<file path="config.mk">
export PLATFORM = asap7
export DESIGN_NAME = if_stage_fetch
export DESIGN_NICKNAME = d
export VERILOG_FILES = /design/src/rtl/if_stage_fetch.sv
export SDC_FILE = /design/constraint.sdc
export NUM_CORES = 1
export LEC_CHECK = 0
export BUFFER_PORTS_ARGS = -buffer_cell BUFx2_ASAP7_75t_R
export CAP_MARGIN = 10
export CORE_AREA = 1 1 28.2 14.9
export CORNER = BC
export DETAILED_ROUTE_END_ITERATION = 7
export DIE_AREA = 0 0 29.2 15.9
export PLACE_DENSITY_LB_ADDON = 0.08
export SETUP_SLACK_MARGIN = 40.0
export SLEW_MARGIN = 20
export SYNTH_ARGS = -nofsm -noshare
export SYNTH_HDL_FRONTEND = slang
export SYNTH_SLANG_ARGS = --single-unit
</file>
<file path="constraint.sdc">
# times in ps, capacitances in fF
create_clock -name clk -period 290 [get_ports clk]
set_clock_uncertainty 5 [all_clocks]
set_input_delay 58 -clock clk [delete_from_list [all_inputs] [get_ports clk]]
set_output_delay 58 -clock clk [all_outputs]
set_load 5 [all_outputs]
</file>
<file path="src/rtl/if_stage_fetch.sv">
// Instruction-fetch stage with IF/ID pipeline register for the 5-stage core.
// Handles jr redirects, hazard stalls and outstanding instruction-memory requests.
module if_stage_fetch #(
  parameter int                ADDR_W   = 32,
  parameter logic [ADDR_W-1:0] RESET_PC = '0
) (
  input  logic              clk,
  input  logic              rst_n,
  input  logic              stall_IF,
  input  logic              PC_Src,
  input  logic              flush,
  input  logic [ADDR_W-1:0] jump_target,
  output logic              imem_req,
  output logic [ADDR_W-1:0] imem_addr,
  input  logic [31:0]       imem_rdata,
  input  logic              imem_ready,
  output logic [31:0]       Instruction_ID,
  output logic [ADDR_W-1:0] PC_plus4_ID,
  output logic              valid_ID
);

  typedef enum logic [1:0] {IDLE, FETCH, HOLD, DROP} state_t;

  localparam logic [ADDR_W-1:0] ALIGN_MASK = ~ADDR_W'(3);
  localparam logic [ADDR_W-1:0] PC_INIT    = RESET_PC & ALIGN_MASK;
  localparam logic [ADDR_W-1:0] FOUR       = ADDR_W'(4);

  state_t            state;
  logic [ADDR_W-1:0] pc;
  logic [ADDR_W-1:0] tgt_reg;
  logic [31:0]       buf_instr;
  logic [ADDR_W-1:0] buf_pc4;

  logic              redirect;
  logic [ADDR_W-1:0] target;
  logic [ADDR_W-1:0] pc_plus4;

  assign redirect = PC_Src & flush;
  assign target   = jump_target & ALIGN_MASK;
  assign pc_plus4 = pc + FOUR;

  // The address is held at pc until the memory answers, so an outstanding request never moves.
  assign imem_req  = (state == FETCH) || (state == DROP);
  assign imem_addr = pc;

  always_ff @(posedge clk or negedge rst_n) begin
    if (!rst_n) begin
      state          <= IDLE;
      pc             <= PC_INIT;
      tgt_reg        <= '0;
      buf_instr      <= '0;
      buf_pc4        <= '0;
      Instruction_ID <= '0;
      PC_plus4_ID    <= '0;
      valid_ID       <= 1'b0;
    end else begin
      if (redirect) begin
        Instruction_ID <= '0;
        PC_plus4_ID    <= '0;
        valid_ID       <= 1'b0;
      end
      case (state)
        IDLE: state <= FETCH;
        FETCH: begin
          if (redirect) begin
            if (imem_ready) begin
              pc <= target;
            end else begin
              tgt_reg <= target;
              state   <= DROP;
            end
          end else if (imem_ready) begin
            if (stall_IF) begin
              buf_instr <= imem_rdata;
              buf_pc4   <= pc_plus4;
              state     <= HOLD;
            end else begin
              Instruction_ID <= imem_rdata;
              PC_plus4_ID    <= pc_plus4;
              valid_ID       <= 1'b1;
            end
            pc <= pc_plus4;
          end else if (!stall_IF) begin
            Instruction_ID <= '0;
            PC_plus4_ID    <= '0;
            valid_ID       <= 1'b0;
          end
        end
        HOLD: begin
          if (redirect) begin
            pc    <= target;
            state <= FETCH;
          end else if (!stall_IF) begin
            Instruction_ID <= buf_instr;
            PC_plus4_ID    <= buf_pc4;
            valid_ID       <= 1'b1;
            state          <= FETCH;
          end
        end
        // Waiting out a request that was redirected away from; its data is thrown away.
        DROP: begin
          if (redirect) begin
            if (imem_ready) begin
              pc    <= target;
              state <= FETCH;
            end else begin
              tgt_reg <= target;
            end
          end else if (imem_ready) begin
            pc    <= tgt_reg;
            state <= FETCH;
          end
        end
        default: state <= IDLE;
      endcase
    end
  end

endmodule
</file>
---- After elaboration in Yosys (flattened, before gate mapping) ----
Cells that the tools add are included.
word-level totals
  register bits ........................... 193
  output and inout bits ................... 98
  word-level logic and storage cells ...... 68
operators by class
  add/sub/neg operators ................... 1
  eq/ne operators ......................... 10
  mux-type cells .......................... 38
  bitwise logic cells ..................... 3
  reductions and logical operators ........ 8
operator list
  cell                                           number
  two-way mux 32 bit                             20
  one-hot mux 32 bit (2 select lines)            2
  one-hot mux 32 bit (3 select lines)            1
  adder 32 x 3 -> 32 bit, second input constant  1
  != test 3 bit, second input constant           5
  two-way mux 2 bit                              7
  one-hot mux 2 bit (4 select lines)             1
  AND reduction 4 bit                            2
  two-way mux 1 bit                              6
  AND reduction 5 bit                            1
  == test 2 bit, second input constant           2
  != test 2 bit, second input constant           2
  AND reduction 3 bit                            1
  nonzero test 3 bit                             1
  == test 2 x 1 -> 1 bit, second input constant  1
  logical NOT 2 bit                              1
  inverter 1 bit                                 2
  one-hot mux 1 bit (2 select lines)             1
  OR reduction 2 bit                             1
  AND 1 bit                                      1
  logical OR 1 bit                               1

---- Longest topological paths before layout ----
Gate-level depths: netlist (run 1).
  word-level depth ........................ 6
  depth in mapped cells ................... 9

---- Worst setup path before layout (run 1) ----
Ideal clock, no wire load.
  path kind ............................... reg2reg
  from .................................... register pc[2] (netlist: imem_addr[2])
  to ...................................... register pc[22] (netlist: imem_addr[22])
  library setup time ...................... 14.8 ps
  arrival time ............................ 223.4 ps
  data required time ...................... 270.2 ps
  path slack .............................. 46.9 ps
  stages on the path, launching flop included .. 10
  path buffers ............................ 4
  period minus slack after synthesis ...... 243.1 ps
  cell sequence ........................... DFFASRHQNx1 -> BUFx6f -> OR5x1 -> BUFx3 -> OR5x1 -> BUFx6f -> BUFx6f -> OAI21x1 -> AND3x1 -> OA211x2
on the way
  cells in the longest elaborated chain, start to end .. 4
ends and longest elaborated chain
  item                                 RTL line  RTL
  start, declared                      29        logic [ADDR_W-1:0] pc;
  start signal, assigned               67        pc <= target;
  start signal, assigned               82        pc <= pc_plus4;
  start signal, assigned               91        pc <= target;
  adder 32 x 3 -> 32 bit               40        assign pc_plus4 = pc + FOUR;
  two-way mux 32 bit                   72        end else if (imem_ready) begin
  two-way mux 32 bit                   65        if (redirect) begin
  one-hot mux 32 bit (3 select lines)  62        case (state)
Every way passes these cells. The select of a mux whose other input is x is not followed.
A chain may end at the register's enable or synchronous reset.

---- Worst setup path in the final report (run 1) ----
  from .................................... register pc[6] (netlist: imem_addr[6])
  to ...................................... register pc[28] (netlist: imem_addr[28])
Same word-level chain as after synthesis.

==> flow_metrics.env, run 1 <==
export IMPL_grt_pass1_wl_um=5820
export IMPL_fp_dieW_um=29.2
export IMPL_fp_dieArea_um2=464
export IMPL_cp_start_kind="register"
export IMPL_clk_pin_slew_ps=13
export IMPL_ant_nets=0
export IMPL_die_h_um=15.9
export IMPL_initial_utilization_pct=39.2
export IMPL_switchingPower_mw=1.48
export IMPL_track_usage_pct=10.2
export IMPL_final_layout_size_suffix_gt1_share_pct=27.6
export IMPL_maxSlewHeadroom_pct=44.8
export IMPL_synth_simple_area_share_pct=13.0
export IMPL_slew_violations=0
export IMPL_gr_total_overflow=0
export IMPL_rsz0062_at_grt="false"
export IMPL_yosys_top_cells_area="DFFASRHQNx1, AO21x1, INVx1"
export IMPL_port_buffers=165
export IMPL_synth_comb_area_leader="compound AO/OA/AOI/OAI gates"
export IMPL_cp_max_fo=6
export IMPL_path_class="register to register"
export IMPL_r2r_end="imem_addr[28]"
export IMPL_yosys_area_top_type="DFFASRHQNx1"
export IMPL_netSwitchingFraction_pct=37.5
export IMPL_worstSetupEndpointType="register"
export IMPL_antenna_cells=0
export IMPL_ir_worst_vdd_uv=8690
export IMPL_clkLatencyLatePin_ps=62
export IMPL_place_congestion=0.596
export IMPL_drt_pass1_iterations=4
export IMPL_worst_ep_arrival_time_ps=285
export IMPL_fin_setup_tns_ps=0
export IMPL_cpPeakStageDelay_ps=50
export IMPL_final_period_utilization_pct=85.0
export IMPL_via_per_inst=7.58
export IMPL_worst_pin_slew_ps=177
export IMPL_synth_area_um2=147
export IMPL_rr_worst_depth=6
export IMPL_final_nets=1428
export IMPL_synthAdderAreaFrac_pct=0
export IMPL_synth_cell_types=38
export IMPL_dp_hpwl_um=2910
export IMPL_clkSinkCount=193
export IMPL_grt_pass1_vias=9957
export IMPL_fmax_mhz=4060
export IMPL_netlist_instances=1000
export IMPL_p_total_mw=3.94
export IMPL_synth_seq_cells=193
export IMPL_synth_xor_area_share_pct=1.54
export IMPL_p_int_mw=2.46
export IMPL_wl_um=3920
export IMPL_r2r_start="imem_addr[6]"
export IMPL_seqPwrFrac_pct=37.4
export IMPL_ys_seq_area_share_pct=49.9
export IMPL_clock_path_buffers=2
export IMPL_num_rows=51
export IMPL_vias=11350
export IMPL_avgSynthCellArea_um2=0.147
export IMPL_area_delta_synth_final_pct=21.7
export IMPL_p_leak_nw=82.3
export IMPL_first_iter_violations=283
export IMPL_synth_top_area_share_pct=49.9
export IMPL_fin_util_pct=47.8
export IMPL_fp_coreArea_um2=374
export IMPL_root_buffer="BUFx8"
export IMPL_cts_buffers_inserted=17
export IMPL_worstPathRequired_ps=329
export IMPL_r2r_slack_ps=44
export IMPL_clkPwrFrac_pct=26.8
export IMPL_slowest_stage="DFFASRHQNx1"
export IMPL_fill_cells=2009
export IMPL_layout_min_cycle_time_ps=246
export IMPL_post_drt_wl_per_cell_um=2.62
export IMPL_grt_max_degree=58
export IMPL_io_pins=168
export IMPL_cp_cell_sequence="OR5x1 > OR5x2 > BUFx3 > OA31x2 > OR3x1 > AOI211x1"
export IMPL_cts_htree_levels=4
export IMPL_p_per_area_nw_per_um2=22100
export IMPL_timing_final_hold_violations=0
export IMPL_synth_compound_area_share_pct=26.1
export IMPL_drc=0
export IMPL_share_comb_of_total_power_pct=35.7
export IMPL_hp_class="input port to async pin"
export IMPL_max_cap_violations=0
export IMPL_cts_tree="built"
export IMPL_status="completed"
export IMPL_setup_viol_count_final=0
export IMPL_yosys_warnings=1
## cells by family (layout without fill, tap and decap cells)
| logic type | Yosys count | count (layout) |
|---|---|---|
| xor+xnor | 14 | 14 |
| flops | 193 | 193 |
| simple gates | 208 | 208 |
| buf+inv | 264 | 441 |
| compound gates | 320 | 320 |
| other cells | 1 | 193 |
## worst max-delay path: cells and delay by family, from the launching register on
kind	cells	cell delay, ps
buffers and inverters	1	22
and+or+nand+nor	3	115
DFF	1	50
AOI/OAI and AO/OA	2	32
## worst max path at each step
stage	endpoint	startpoint	slack (ps)	depth (start not counted)
final	imem_addr[28]	imem_addr[6]	44	6
after detailed placement	PC_plus4_ID[26]	imem_addr[4]	37	6
after global routing	buf_pc4[25]	imem_addr[6]	42	6
after global placement	PC_plus4_ID[26]	imem_addr[4]	38	6
after floorplan	imem_addr[22]	imem_addr[2]	47	9
after CTS	imem_addr[28]	imem_addr[6]	41	6
## timing repair
action,CTS,global route
endpoints found under the setup margin,5,4
hold buffers,0,5
endpoints found under the hold margin,0,5
pin swaps,0,1
resized for setup,1,0
setup buffers,1,1
## power by group through the flow
stage	combinational, mW	clock, mW	sequential [mW]
after CTS	1.41	1.07	1.47
after global routing	1.47	1.10	1.49
after detailed placement	1.40	0	1.49
final	1.41	1.06	1.47
after floorplan	1.09	0	1.45
after global placement	1.40	0	1.49
## metal layers
layer / track usage, % / wire (um) / up-vias
M7: 0 / 0 / -
M5: 2.45 / 139 / 2
M6: 0 / 0 / 0
M3: 17.5 / 1650 / 798
M2: 26.5 / 1670 / 6447
M1: - / - / 3955
M4: 3.96 / 457 / 148
## layout by cell type (no fill, tap or decap), types with 2 or more instances in the layout
cell type	Yosys	final
XNOR2x2	11	11
DFFASRHQNx1	193	193
AOI211x1	2	2
AO222x2	7	7
OA31x2	3	3
OR3x2	2	3
TIEHIx1	1	193
OAI21x1	12	12
OAI22x1	29	29
OR3x1	26	25
OA211x2	15	15
AO32x1	20	20
XOR2x2	2	2
AO22x1	10	10
INVx3	0	2
OA222x2	40	40
OA21x2	19	19
AOI21x1	10	10
INVx5	0	3
INVx1	192	192
BUFx3	1	33
BUFx8	0	4
OR2x2	8	8
BUFx16f	0	16
NAND2x1	24	24
BUFx2	67	170
BUFx6f	3	15
AO21x1	127	126
NOR2x1	89	89
CKINVDCx5p33	0	2
OR4x1	13	13
OR5x1	9	8
AND2x2	16	15
AND3x1	16	16
NOR3x1	4	4
AOI22x1	22	22
## Yosys cell counts (all sizes together)
library cell	count
AO21	127
OA222	40
OR2	8
NAND2	24
XNOR2	12
NAND3	1
OA211	15
OAI21	12
XOR2	2
DFFASRHQN	193
INV	193
AO31	1
OA21	19
OR5	9
AO32	20
TIEHI	1
OAI22	29
AO22	11
AO221	1
OR4	13
NOR3	4
AND2	16
OR3	28
OA22	1
AOI22	22
AOI211	2
AO222	7
BUF	71
NOR2	89
AND3	16
OA31	3
AOI21	10
## per-stage QoR
| step | hold WS (ps) | cells | cell area, um^2 | worst slack [ps] |
|---|---|---|---|---|
| global route | 0.585 | 1497 | 179 | 41.8 |
| finish | 0.599 | 1497 | 179 | 43.6 |
| floorplan | 34.3 | 1192 | 155 | 46.9 |
| CTS | 0.0816 | 1491 | 178 | 40.6 |
| detailed placement | 38.6 | 1460 | 170 | 36.9 |
| global placement | 38.0 | 1460 | 170 | 38.1 |
## layout make-up
class	count	area (um^2)	share of cell area [%]
Tap cell	128	3.73	2.09
Tie cell	193	8.44	4.73
Inverter	193	8.46	4.73
Sequential cell	193	73.2	41.0
Clock inverter	8	1.44	0.808
Timing Repair Buffer	218	17.5	9.80
Multi-Input combinational cell	542	59.7	33.5
Clock buffer	22	6.14	3.44
Power figures use the tool's default switching activity.
==> inputs of run 2 (changes only) <==
==> constraint.sdc (replaced) <==
# times in ps, capacitances in fF
create_clock -name clk -period 250 [get_ports clk]
set_clock_uncertainty 5 [all_clocks]
set_input_delay 50 -clock clk [delete_from_list [all_inputs] [get_ports clk]]
set_output_delay 50 -clock clk [all_outputs]
set_load 5 [all_outputs]
==> flow_metrics.env, run 2 (synthesis gave the netlist of run 1 again) <==
export IMPL_cpPeakStageDelay_ps=44
export IMPL_rsz0062_at_grt="true"
export IMPL_mostFrequentLayoutCells="BUFx2, DFFASRHQNx1, TIEHIx1"
export IMPL_post_drt_wl_per_cell_um=2.51
export IMPL_slew_violations=0
export IMPL_cp_cell_sequence="OR5x1 > BUFx3 > OR3x1 > OR3x2 > XNOR2x2 > OA21x2"
export IMPL_worst_ep_arrival_time_ps=269
export IMPL_cts_htree_levels=4
export IMPL_r2r_slack_ps=20
export IMPL_die_h_um=15.9
export IMPL_clkSinkCount=193
export IMPL_initial_utilization_pct=39.2
export IMPL_first_iter_violations=313
export IMPL_antenna_cells=0
export IMPL_clk_pin_slew_ps=13
export IMPL_area_delta_synth_final_pct=34.1
export IMPL_clock_path_buffers=2
export IMPL_status="completed"
export IMPL_p_total_mw=4.90
export IMPL_worstSetupEndpointType="register"
export IMPL_gr_total_overflow=0
export IMPL_clkLatencyLatePin_ps=63
export IMPL_final_layout_size_suffix_gt1_share_pct=38.2
export IMPL_track_usage_pct=10.6
export IMPL_port_buffers=165
export IMPL_hp_class="input port to register"
export IMPL_fp_dieW_um=29.2
export IMPL_slowest_stage="OR5x1"
export IMPL_num_rows=51
export IMPL_wl_um=4180
export IMPL_drc=0
export IMPL_multi_input_area_um2=60.6
export IMPL_cts_tree="built"
export IMPL_final_nets=1595
export IMPL_path_class="register to register"
export IMPL_grt_max_degree=44
export IMPL_timing_final_hold_violations=0
export IMPL_seqCellArea_um2=73.2
export IMPL_fp_dieArea_um2=464
export IMPL_io_pins=168
export IMPL_ant_nets=0
export IMPL_fill_cells=2053
export IMPL_grt_pass1_wl_um=6030
export IMPL_place_congestion=0.615
export IMPL_layout_min_cycle_time_ps=230
export IMPL_setup_viol_count_final=0
export IMPL_worstPathRequired_ps=288
export IMPL_final_period_utilization_pct=92.1
export IMPL_fin_setup_tns_ps=0
export IMPL_via_per_inst=7.31
export IMPL_root_buffer="BUFx8"
export IMPL_cp_max_fo=4
export IMPL_vias=12174
export IMPL_p_per_area_nw_per_um2=24900
export IMPL_final_common_cell="BUFx2"
export IMPL_maxSlewHeadroom_pct=58.4
export IMPL_grt_pass1_vias=10587
export IMPL_max_cap_violations=0
export IMPL_worst_pin_slew_ps=133
export IMPL_fmax_mhz=4340
export IMPL_fp_coreArea_um2=374
export IMPL_p_leak_nw=102
export IMPL_ir_worst_vdd_uv=8940
export IMPL_dp_hpwl_um=2930
export IMPL_cts_buffers_inserted=17
export IMPL_drt_pass1_iterations=4
export IMPL_cp_start_kind="register"
==> run 2: per-layer routing <==
| layer | vias to the layer above | track usage [%] | wire length [um] |
|---|---|---|---|
| M7 | - | 0 | 0 |
| M6 | 0 | 0 | 3 |
| M5 | 4 | 2.82 | 154 |
| M4 | 160 | 4.63 | 541 |
| M3 | 877 | 18.2 | 1740 |
| M2 | 6845 | 27.0 | 1740 |
| M1 | 4288 | - | - |
==> run 2: path summary, 6_finish.rpt <==
path | from | endpoint | cells after the start
min in group asynchronous | rst_n | PC_plus4_ID[26] | 3
worst max-delay path | imem_addr[6] | buf_pc4[25] | 6
worst min-delay path | jump_target[10] | tgt_reg[10] | 3
max in group asynchronous | rst_n | PC_plus4_ID[4] | 3
worst min register to register | imem_addr[1] | imem_addr[1] | 1
worst max register to register | imem_addr[6] | buf_pc4[25] | 6
==> run 2: timing repair <==
| action | 4_1_cts | 5_1_grt |
|---|---|---|
| pin swaps | 33 | 43 |
| hold endpoints to repair | 62 | 3 |
| endpoints found under the setup margin | 155 | 141 |
| setup buffers | 64 | 25 |
| resized for setup | 83 | 46 |
| gates cloned | 6 | 4 |
| hold buffers | 54 | 3 |
==> run 2: worst max-delay path, delay by kind of cell, from the launching register on <==
| family | cells | cell delay (ps) |
|---|---|---|
| AO/OA/AOI/OAI | 1 | 16 |
| AND/OR/NAND/NOR | 3 | 99 |
| flip-flops | 1 | 44 |
| XOR/XNOR | 1 | 25 |
| buffers and inverters | 1 | 20 |
==> run 2: layout make-up <==
class                           instances  share of cell area, %
Sequential cell                       193                   37.2
Clock inverter                         12                   1.04
Clock buffer                           20                   2.81
Tie cell                              193                   4.29
Inverter                              193                   4.54
Tap cell                              128                   1.90
Timing Repair Buffer                  385                   17.4
Multi-Input combinational cell        542                   30.8
==> run 2: per-stage QoR <==
step | hold slack (ps) | worst slack [ps] | instance area, um^2 | instances | utilization, %
floorplan | 28.1 | 9.08 | 156 | 1192 | -
global placement | 38.7 | 12.8 | 172 | 1478 | 46.1
detailed placement | 38.1 | 14.1 | 172 | 1478 | 46.1
CTS | 0.0560 | 22.0 | 192 | 1634 | 51.5
global route | 2.62 | 18.6 | 197 | 1666 | 52.6
finish | 5.36 | 19.8 | 197 | 1666 | 52.6
==> run 2: report_power, final <==
part	internal, mW	total [mW]	switching (mW)
Clock	0.662	1.19	0.531
Sequential	1.40	1.66	0.258
Combinational	1.00	2.05	1.04
Total	3.07	4.90	1.83
==> inputs of run 3 (changes only) <==
--- a/config.mk
+++ b/config.mk
@@ -7,13 +7,12 @@
 export LEC_CHECK = 0
 export BUFFER_PORTS_ARGS = -buffer_cell BUFx2_ASAP7_75t_R
 export CAP_MARGIN = 10
-export CORE_AREA = 1 1 28.2 14.9
+export CORE_AREA = 1.2 1.2 28.4 15.1
 export CORNER = BC
 export DETAILED_ROUTE_END_ITERATION = 7
-export DIE_AREA = 0 0 29.2 15.9
+export DIE_AREA = 0 0 29.6 16.3
 export PLACE_DENSITY_LB_ADDON = 0.08
 export SETUP_SLACK_MARGIN = 40.0
-export SLEW_MARGIN = 20
 export SYNTH_ARGS = -nofsm -noshare
 export SYNTH_HDL_FRONTEND = slang
 export SYNTH_SLANG_ARGS = --single-unit
==> flow_metrics.env, run 3 (synthesis gave the netlist of run 1 again) <==
export IMPL_cp_cell_sequence="OR5x1 > BUFx3 > OR3x2 > OR3x2 > XNOR2x2 > OA21x2"
export IMPL_worst_ep_arrival_time_ps=267
export IMPL_final_cell_area_um2=196
export IMPL_layout_min_cycle_time_ps=228
export IMPL_cp_start_kind="register"
export IMPL_fp_dieW_um=29.6
export IMPL_fmax_mhz=4390
export IMPL_vias=12012
export IMPL_worstPathRequired_ps=289
export IMPL_io_pins=168
export IMPL_grt_pass1_vias=11032
export IMPL_ant_nets=0
export IMPL_clock_path_buffers=2
export IMPL_timing_final_hold_violations=0
export IMPL_rsz0062_at_grt="true"
export IMPL_initial_utilization_pct=40.1
export IMPL_p_leak_nw=100
export IMPL_p_int_mw=3.09
export IMPL_cpMostUsedCell="OR3x2"
export IMPL_hp_class="input port to register"
export IMPL_clkLatencyLatePin_ps=63
export IMPL_final_period_utilization_pct=91.2
export IMPL_num_rows=50
export IMPL_die_h_um=16.3
export IMPL_port_buffers=165
export IMPL_antenna_cells=0
export IMPL_fin_setup_tns_ps=0
export IMPL_final_common_cell="BUFx2"
export IMPL_path_class="register to register"
export IMPL_track_usage_pct=9.99
export IMPL_post_drt_wl_per_cell_um=2.47
export IMPL_final_nets=1589
export IMPL_m2_usage_pct=23.8
export IMPL_grt_busiest_layer="M2"
export IMPL_fp_dieArea_um2=482
export IMPL_worst_pin_slew_ps=122
export IMPL_drt_pass1_iterations=4
export IMPL_setup_viol_count_final=0
export IMPL_clk_pin_slew_ps=12
export IMPL_ir_worst_vdd_uv=8130
export IMPL_cts_htree_levels=4
export IMPL_final_layout_size_suffix_gt1_share_pct=37.7
export IMPL_seqPwrFrac_pct=33.6
export IMPL_cp_max_fo=4
export IMPL_max_cap_violations=0
export IMPL_clkSinkCount=193
export IMPL_cpPeakStageDelay_ps=44
export IMPL_clkPwrFrac_pct=24.8
export IMPL_gr_total_overflow=0
export IMPL_cts_tree="built"
export IMPL_via_per_inst=7.25
export IMPL_mostFrequentLayoutCells="BUFx2, DFFASRHQNx1, TIEHIx1"
export IMPL_wl_um=4100
export IMPL_grt_pass1_wl_um=6040
export IMPL_place_congestion=0.589
export IMPL_cts_buffers_inserted=17
export IMPL_share_comb_of_total_power_pct=41.6
export IMPL_postPlaceCellArea_um2=172
export IMPL_p_per_area_nw_per_um2=25100
export IMPL_area_delta_synth_final_pct=33.6
export IMPL_worstSetupEndpointType="register"
export IMPL_drc=0
export IMPL_maxSlewHeadroom_pct=61.8
export IMPL_fp_coreArea_um2=366
export IMPL_netSwitchingFraction_pct=37.2
export IMPL_first_iter_violations=309
export IMPL_grt_max_degree=48
export IMPL_root_buffer="BUFx8"
export IMPL_slew_violations=0
export IMPL_dp_hpwl_um=2780
export IMPL_grtUsagem4_pct=2.81
export IMPL_slowest_stage="DFFASRHQNx1"
export IMPL_m3_usage_pct=19.7
export IMPL_status="completed"
export IMPL_p_total_mw=4.92
export IMPL_switchingPower_mw=1.83
==> run 3: cell type report <==
class | count | area (um^2)
multi-input combinational | 544 | 60.7
clock buffer | 20 | 5.79
inverter | 193 | 8.89
sequential | 193 | 73.2
tap | 126 | 3.67
timing repair buffer | 377 | 33.4
tie | 193 | 8.44
clock inverter | 11 | 1.97
fill | 1986 | 170
==> run 3: final timing paths <==
path,start,to,slack (ps),depth (start not counted)
max in group asynchronous,rst_n,buf_instr[18],152,3
min in group asynchronous,rst_n,tgt_reg[2],4,2
hold reg to reg,imem_addr[0],imem_addr[0],39,1
setup reg to reg,imem_addr[3],buf_pc4[25],22,6
setup / recovery,imem_addr[3],buf_pc4[25],22,6
hold / removal,jump_target[11],imem_addr[11],3,2
==> run 3: routing by layer <==
layer  routed length [um]  share of wire (%)  up-vias
M6                      0                  0        0
M3                   1930                 47      809
M2                   1620                 39     6766
M7                      0                  0        -
M1                      -                  -     4284
M4                    403                9.8      153
M5                    148                3.6        0
==> run 3: through the flow <==
| stage | worst slack, ps | hold slack (ps) | cells | utilization, % |
|---|---|---|---|---|
| floorplan | 9.08 | 28.1 | 1192 | - |
| global placement | 12.4 | 36.9 | 1471 | 46.9 |
| detailed placement | 11.7 | 37.3 | 1471 | 46.9 |
| CTS | 21.4 | 2.03 | 1626 | 52.2 |
| global route | 21.4 | 1.03 | 1657 | 53.6 |
| finish | 22.1 | 3.45 | 1657 | 53.6 |
==> run 3: what timing repair did <==
action | in CTS | in global routing
pin swaps | 31 | 30
resized for setup | 56 | 66
hold buffers | 56 | 0
endpoints found under the hold margin | 81 | 0
cloned | 3 | 8
setup buffers | 65 | 23
endpoints found under the setup margin | 135 | 135
==> run 3: power groups by stage <==
stage / sequential (mW) / clock, mW / combinational (mW)
after floorplan: 1.68 / 0 / 1.27
after global placement: 1.70 / 0 / 1.67
after detailed placement: 1.71 / 0 / 1.68
after CTS: 1.65 / 1.23 / 1.92
after global routing: 1.67 / 1.27 / 2.12
final: 1.65 / 1.22 / 2.05
==> run 3: worst max-delay path, delay by kind of cell, from the launching register on <==
| family | cells | cell delay [ps] |
|---|---|---|
| buf+inv | 1 | 19 |
| simple gates | 3 | 98 |
| compound gates | 1 | 17 |
| xor+xnor | 1 | 25 |
| flops | 1 | 44 |
